$ cat config.mk
export PLATFORM = ihp-sg13g2
export DESIGN_NAME = aperture_table
export DESIGN_NICKNAME = d
export VERILOG_FILES = /design/src/rtl/aperture_pkg.sv /design/src/rtl/aperture_match.sv /design/src/rtl/aperture_table.sv
export SDC_FILE = /design/constraint.sdc
export NUM_CORES = 2
export LEC_CHECK = 0
export ABC_AREA = 1
export BUFFER_PORTS_ARGS = -buffer_cell sg13g2_buf_2
export CAP_MARGIN = 40
export CORE_UTILIZATION = 50
export CTS_BUF_LIST = sg13g2_buf_2
export CTS_CLUSTER_SIZE = 5
export DETAILED_ROUTE_END_ITERATION = 10
export PLACE_DENSITY = 0.79
export SLEW_MARGIN = 15
export SYNTH_ARGS = -nofsm -noshare
export SYNTH_HDL_FRONTEND = slang
export SYNTH_SLANG_ARGS = --single-unit
$ cat constraint.sdc
create_clock -name clk200 -period 8 [get_ports clk200]
set_input_delay 0.4 -clock clk200 [delete_from_list [all_inputs] [get_ports clk200]]
set_output_delay 0.4 -clock clk200 [all_outputs]
set_load 0.03 [all_outputs]
$ cat src/rtl/aperture_pkg.sv
// Shared types and constants for the aperture translation table.
// The 2D addressing fields exist only when APERTURE_2D_EN is defined.
package aperture_pkg;

    localparam int NUM_DESC = 16;
    localparam int IDX_W    = 4;

    localparam logic [3:0] DESC_BASE   = 4'd0;
    localparam logic [3:0] DESC_PAGE   = 4'd4;
    localparam logic [3:0] DESC_NPAGES = 4'd5;
    localparam logic [3:0] DESC_STRIDE = 4'd6;
    localparam logic [3:0] DESC_X      = 4'd7;
    localparam logic [3:0] DESC_Y      = 4'd9;
    localparam logic [3:0] DESC_WIDTH  = 4'd11;
    localparam logic [3:0] DESC_HEIGHT = 4'd13;
    localparam logic [3:0] DESC_FLAGS  = 4'd15;

    localparam int FLAG_EN = 0;
    localparam int FLAG_2D = 1;

    typedef struct packed {
        logic [31:0] base;
        logic [7:0]  page;
        logic [7:0]  npages;
        logic        en;
`ifdef APERTURE_2D_EN
        logic        mode2d;
        logic [7:0]  stride;
        logic [15:0] x;
        logic [15:0] y;
        logic [15:0] width;
        logic [15:0] height;
`endif
    } desc_t;

    typedef enum logic [1:0] {
        ST_IDLE = 2'd0,
        ST_LOAD = 2'd1,
        ST_DONE = 2'd2
    } state_t;

    // Merge one little-endian descriptor byte into the cached fields.
    function automatic desc_t put_byte(input desc_t d, input logic [3:0] off, input logic [7:0] b);
        desc_t r;
        r = d;
        case (off)
            DESC_BASE:          r.base[7:0]   = b;
            DESC_BASE + 4'd1:   r.base[15:8]  = b;
            DESC_BASE + 4'd2:   r.base[23:16] = b;
            DESC_BASE + 4'd3:   r.base[31:24] = b;
            DESC_PAGE:          r.page        = b;
            DESC_NPAGES:        r.npages      = b;
`ifdef APERTURE_2D_EN
            DESC_STRIDE:        r.stride        = b;
            DESC_X:             r.x[7:0]        = b;
            DESC_X + 4'd1:      r.x[15:8]       = b;
            DESC_Y:             r.y[7:0]        = b;
            DESC_Y + 4'd1:      r.y[15:8]       = b;
            DESC_WIDTH:         r.width[7:0]    = b;
            DESC_WIDTH + 4'd1:  r.width[15:8]   = b;
            DESC_HEIGHT:        r.height[7:0]   = b;
            DESC_HEIGHT + 4'd1: r.height[15:8]  = b;
            DESC_FLAGS: begin
                r.en     = b[FLAG_EN];
                r.mode2d = b[FLAG_2D];
            end
`else
            DESC_FLAGS:         r.en = b[FLAG_EN];
`endif
            default:            r = d;
        endcase
        return r;
    endfunction

endpackage

$ cat src/rtl/aperture_match.sv
// One descriptor's page-range compare and window offset.
// Honours the 2D column/row bounds when APERTURE_2D_EN is defined.
module aperture_match (
    input  logic [15:0] addr_i,
    input  logic        en_i,
    input  logic [7:0]  page_i,
    input  logic [7:0]  npages_i,
`ifdef APERTURE_2D_EN
    input  logic        mode2d_i,
    input  logic [15:0] width_i,
    input  logic [15:0] height_i,
`endif
    output logic        hit_o,
    output logic [15:0] off_o
);
    import aperture_pkg::*;

    logic [8:0] limit_s;
    logic       in_range_s;

    // Upper bound is formed in 9 bits so a window near $FF never wraps to page 0.
    always_comb begin
        limit_s    = {1'b0, page_i} + {1'b0, npages_i};
        in_range_s = en_i && (npages_i != 8'd0) && (addr_i[15:8] >= page_i)
                     && ({1'b0, addr_i[15:8]} < limit_s);
        off_o      = addr_i - {page_i, 8'h00};
`ifdef APERTURE_2D_EN
        if (mode2d_i) begin
            hit_o = in_range_s && ({8'h00, off_o[7:0]} < width_i)
                    && ({8'h00, off_o[15:8]} < height_i);
        end else begin
            hit_o = in_range_s;
        end
`else
        hit_o = in_range_s;
`endif
    end

endmodule

$ cat src/rtl/aperture_table.sv
// Descriptor cache loaded from the config RAM plus a 2-stage first-match address translator.
// Optional 2D aperture mode is enabled by defining APERTURE_2D_EN.
module aperture_table #(
    parameter int NUM_DESC = 16,
    parameter int SDRAM_AW = 32
) (
    input  logic                clk200,
    input  logic                rst,
    input  logic                reload,
    output logic [8:0]          ram_addr,
    input  logic [7:0]          ram_rdata,
    output logic                busy,
    output logic                loaded,
    input  logic                lk_valid,
    input  logic [15:0]         lk_addr,
    output logic                lk_done,
    output logic                lk_hit,
    output logic [3:0]          lk_idx,
    output logic [SDRAM_AW-1:0] lk_sdram
);
    import aperture_pkg::*;

    state_t      state_q;
    logic [8:0]  lcnt_q;
    logic [8:0]  ram_addr_q;
    logic        busy_q;
    logic        loaded_q;
    desc_t       desc_q [NUM_DESC];
    logic [7:0]  cap_s;

    logic [NUM_DESC-1:0] hit_vec_s;
    logic [15:0]         off_s [NUM_DESC];
    logic                win_hit_s;
    logic [3:0]          win_idx_s;
    logic [15:0]         win_off_s;

    logic                v1_q;
    logic                hit1_q;
    logic [3:0]          idx1_q;
    logic [15:0]         off1_q;
    desc_t               sel_s;
    logic [SDRAM_AW-1:0] sdram_d;

    logic                lk_done_q;
    logic                lk_hit_q;
    logic [3:0]          lk_idx_q;
    logic [SDRAM_AW-1:0] lk_sdram_q;

    // RAM data lags the presented address by one cycle, so capture the byte for lcnt-1.
    assign cap_s = lcnt_q[7:0] - 8'd1;

    // Load sequencer: walks the descriptor page and fills the cache.
    always_ff @(posedge clk200) begin
        if (rst) begin
            state_q    <= ST_IDLE;
            lcnt_q     <= 9'd0;
            ram_addr_q <= 9'd0;
            busy_q     <= 1'b0;
            loaded_q   <= 1'b0;
            for (int i = 0; i < NUM_DESC; i++) begin
                desc_q[i] <= '0;
            end
        end else if (reload) begin
            state_q    <= ST_LOAD;
            lcnt_q     <= 9'd0;
            ram_addr_q <= 9'd0;
            busy_q     <= 1'b1;
            loaded_q   <= 1'b0;
        end else begin
            case (state_q)
                ST_LOAD: begin
                    lcnt_q <= lcnt_q + 9'd1;
                    if (ram_addr_q != 9'd255) begin
                        ram_addr_q <= ram_addr_q + 9'd1;
                    end
                    if (lcnt_q != 9'd0) begin
                        desc_q[cap_s[7:4]] <= put_byte(desc_q[cap_s[7:4]], cap_s[3:0], ram_rdata);
                    end
                    if (lcnt_q == 9'd256) begin
                        state_q    <= ST_DONE;
                        busy_q     <= 1'b0;
                        loaded_q   <= 1'b1;
                        ram_addr_q <= 9'd0;
                    end
                end
                ST_DONE: state_q <= ST_IDLE;
                default: state_q <= ST_IDLE;
            endcase
        end
    end

    for (genvar g = 0; g < NUM_DESC; g++) begin : g_match
        aperture_match u_match (
            .addr_i   (lk_addr),
            .en_i     (desc_q[g].en),
            .page_i   (desc_q[g].page),
            .npages_i (desc_q[g].npages),
`ifdef APERTURE_2D_EN
            .mode2d_i (desc_q[g].mode2d),
            .width_i  (desc_q[g].width),
            .height_i (desc_q[g].height),
`endif
            .hit_o    (hit_vec_s[g]),
            .off_o    (off_s[g])
        );
    end

    // Priority select: scanning downward leaves the lowest matching index.
    always_comb begin
        win_hit_s = 1'b0;
        win_idx_s = 4'd0;
        win_off_s = 16'd0;
        for (int i = NUM_DESC - 1; i >= 0; i--) begin
            if (hit_vec_s[i]) begin
                win_hit_s = 1'b1;
                win_idx_s = i[3:0];
                win_off_s = off_s[i];
            end else begin
                win_hit_s = win_hit_s;
            end
        end
    end

    // Stage-2 address arithmetic for the registered winner.
    always_comb begin
        sel_s = desc_q[idx1_q];
`ifdef APERTURE_2D_EN
        if (sel_s.mode2d) begin
            sdram_d = SDRAM_AW'(sel_s.base)
                    + SDRAM_AW'({({8'd0, ({1'b0, sel_s.y} + {9'd0, off1_q[15:8]})}
                                  * {17'd0, sel_s.stride}), 8'h00})
                    + SDRAM_AW'(sel_s.x) + SDRAM_AW'(off1_q[7:0]);
        end else begin
            sdram_d = SDRAM_AW'(sel_s.base) + SDRAM_AW'(off1_q);
        end
`else
        sdram_d = SDRAM_AW'(sel_s.base) + SDRAM_AW'(off1_q);
`endif
    end

    // Lookup pipeline; results hold between strobes.
    always_ff @(posedge clk200) begin
        if (rst) begin
            v1_q       <= 1'b0;
            hit1_q     <= 1'b0;
            idx1_q     <= 4'd0;
            off1_q     <= 16'd0;
            lk_done_q  <= 1'b0;
            lk_hit_q   <= 1'b0;
            lk_idx_q   <= 4'd0;
            lk_sdram_q <= '0;
        end else begin
            v1_q      <= lk_valid;
            hit1_q    <= lk_valid & loaded_q & win_hit_s;
            idx1_q    <= (loaded_q & win_hit_s) ? win_idx_s : 4'd0;
            off1_q    <= win_off_s;
            lk_done_q <= v1_q;
            if (v1_q) begin
                lk_hit_q   <= hit1_q;
                lk_idx_q   <= hit1_q ? idx1_q : 4'd0;
                lk_sdram_q <= hit1_q ? sdram_d : '0;
            end
        end
    end

    assign ram_addr = ram_addr_q;
    assign busy     = busy_q;
    assign loaded   = loaded_q;
    assign lk_done  = lk_done_q;
    assign lk_hit   = lk_hit_q;
    assign lk_idx   = lk_idx_q;
    assign lk_sdram = lk_sdram_q;

endmodule

==> results.cfg <==
[worst_setup_path]
crit_path_max_incr_delay_ps = 350
reg2reg_to = lk_sdram[29]
crit_slowest_cell = dfrbpq_1
start_kind = register
path_class = reg2reg
crit_top_cell = nand2_2
endpoint_kind = register
cp.required_ps = 8660
r2r_start = idx1_q[0]
crit_fanout = 8
reg2reg_slack_ps = 3960
reg2regPathDepth = 33
cp.arrival_ps = 4690

[clocking]
ctsRootBufferMaster = buf_2
cts_buffer_depth = 4
path_clk_slew_ps = 70
clock_latency_ps = 830
htree_levels = 5
cts_tree = built
cts.sinks = 866
numCtsBuffers = 253

[layout]
antenna_cells = 0
fill_cells = 10499
layout.nets = 7639
regArea_sq_um = 42400
drive_above_1_share_pct = 4.98
area.growth.synth_to_final_pct = 7.67
fin_util_pct = 54.3
multi_input_area_sq_um = 41200

[min_path]
hold_end = state_q[0]
hold_depth = 4
hold_start = reload
min_path_type = in2reg

[routing]
drtPass1Iterations = 5
vias = 47526
drt_wl_total_um = 211000
metal2_length_um = 102000
drc = 0
dr_wl_metal4_um = 14400
wl_metal3_um = 93900
antenna_left = 0
wire_per_inst_um = 27.3
viasPerCell = 6.14
drt_iter0_drc = 3431

[timing]
rsz0062_at_grt = false
fin_crit_ps = 4040
period_share_pct = 50.4
setup_viol = 0
fin_worst_skew_ps = 75.0
final-hold-violation-count = 0
finalSetupTns_ps = 0
drv_slew = 0
drv_fanout = 1
tightest_slew_ps = 1120
max_freq_mhz = 248
max_slew_margin_pct = 55.2

[die]
core_sq_um = 184000
die_area_sq_um = 217000
tapCellCount = 0
initial_core_util_pct = 50.5
floorplan.rows = 113
die_h_um = 466
pin_count = 77
dieWidth_um = 466

[power]
power_mw = 8.01
power_leakage_nw = 5580
ir_drop_uv = 2080
pwr_density_cell_nw_per_um2 = 80.3

[grt]
grt_pass1_wl_um = 319000
grt_pass1_vias = 45460
antenna_found_initial = 2
grt_max_degree = 17
overflow = 0
grt_util_all_layers_pct = 12.3

[placed_design]
dpl.hpwl_um = 162000
globalplace.congestion = 0.522
io_buffers = 76

[synth]
avgSynthCellArea_sq_um = 13.8
netlist.top_cell.by_area = dfrbpq_1
synth_area_leaders = dfrbpq_1, nand2_1, o21ai_1, a21oi_1, buf_1
ys_ff_latch = 866
synth_ff_type = dfrbpq_1
seq_area_frac_synth_pct = 45.8
netlist_area_sq_um = 92700
netlist.area_leader.share_pct = 45.8
yosysWarnings = 1
yosys-top-cells-count = nand2_1, o21ai_1, dfrbpq_1, buf_1, a21oi_1
syn_inst = 6724
yosysMostFrequentCell = nand2_1
synthDistinctLibCells = 36

[status]
failed_checks = fanout limit
status = finished, violations left

[flow_run]
drv_cap = 0
per-layer routing:
layer	share of wire, %	track usage, %	vias up
Metal1	-	-	23328
Metal4	6.8	0.412	41
Metal3	44	19.9	2107
Metal5	0.20	0.0267	-
Metal2	49	29.7	22050
per-stage QoR:
step | setup WS (ps) | cell area, sq um | std cells | hold WS, ps
after floorplan | 5270 | 99000 | 7589 | 266
after global placement | 4240 | 96300 | 7327 | 276
after detailed placement | 4040 | 96300 | 7327 | 279
after CTS | 4010 | 99600 | 7726 | 8.40
after global routing | 3610 | 99800 | 7738 | 77.0
final | 3960 | 99800 | 7738 | 243
cell type report:
type | instances | share of cell area (%)
Multi-Input combinational cell | 4638 | 41.3
Tie cell | 866 | 6.30
Clock buffer | 265 | 2.41
Sequential cell | 866 | 42.5
Timing Repair Buffer | 543 | 4.35
Clock inverter | 117 | 0.660
Inverter | 443 | 2.45
what timing repair did:
action / in CTS / in global routing
setup endpoints to repair: 0 / 0
endpoints found under the hold margin: 38 / 46
hold buffers: 17 / 12
resized for setup: 0 / 0
setup buffers: 0 / 0
worst max-delay path by stage:
stage / start / to / slack (ps) / depth (start not counted)
finish: idx1_q[0] / lk_sdram[29] / 3960 / 33
global route: idx1_q[0] / lk_sdram[30] / 3610 / 33
CTS: idx1_q[0] / lk_sdram[29] / 4010 / 33
detailed placement: idx1_q[0] / lk_sdram[29] / 4040 / 33
global placement: idx1_q[0] / lk_sdram[30] / 4240 / 33
floorplan: idx1_q[2] / lk_sdram[30] / 5270 / 28
flip-flops by register name (all words and copies together) (netlist names):
| register | count |
|---|---|
| desc_q | 784 |
| lk_sdram | 32 |
| off1_q | 16 |
| lcnt_q | 9 |
| ram_addr | 9 |
| idx1_q | 4 |
| lk_idx | 4 |
| state_q | 2 |
| busy | 1 |
| hit1_q | 1 |
| lk_done | 1 |
| lk_hit | 1 |
| loaded | 1 |
| v1_q | 1 |
where the power goes:
part	internal, mW	switching, mW
sequential	5.81	0.00100
clock	0.696	1.16
combinational	0.0690	0.264
total	6.58	1.43
worst max-delay path: cells and delay by family, from the launching register on:
family,cells,cell delay (ps)
and+or+nand+nor,27,2490
AOI/OAI and AO/OA,2,290
DFF,1,350
buffers and inverters,4,780
cells by family after synthesis:
family | synth area share [%]
flip-flops | 45.8
AO/OA/AOI/OAI | 18.5
other | 0.00783
buffers and inverters | 9.74
AND/OR/NAND/NOR | 20.6
XOR/XNOR | 5.43
multiplexers | 0.0196
cell usage in the layout (no fill, tap or decap):
| cell type | synthesis | routed |
|---|---|---|
| a21o_1 | 24 | 24 |
| a21oi_1 | 549 | 549 |
| a21oi_2 | 7 | 7 |
| a221oi_1 | 27 | 27 |
| a22oi_1 | 28 | 28 |
| and2_1 | 34 | 34 |
| and3_1 | 12 | 12 |
| buf_1 | 650 | 438 |
| buf_2 | 65 | 341 |
| dfrbpq_1 | 866 | 866 |
| dlygate4sd3_1 | 0 | 29 |
| inv_1 | 439 | 544 |
| inv_16 | 1 | 1 |
| inv_2 | 2 | 14 |
| inv_4 | 1 | 1 |
| mux2_1 | 1 | 1 |
| nand2_1 | 1534 | 1534 |
| nand2_2 | 19 | 19 |
| nand2b_1 | 112 | 112 |
| nand3_1 | 281 | 281 |
| nand3b_1 | 18 | 18 |
| nand4_1 | 7 | 7 |
| nor2_1 | 281 | 281 |
| nor2b_1 | 51 | 51 |
| nor2b_2 | 1 | 1 |
| nor3_1 | 39 | 39 |
| nor3_2 | 1 | 1 |
| nor4_1 | 34 | 34 |
| o21ai_1 | 1216 | 1216 |
| or2_1 | 14 | 14 |
| or3_1 | 1 | 1 |
| tiehi | 1 | 866 |
| xnor2_1 | 185 | 185 |
| xor2_1 | 162 | 162 |
Note: power is estimated with default switching activity, not from simulation.
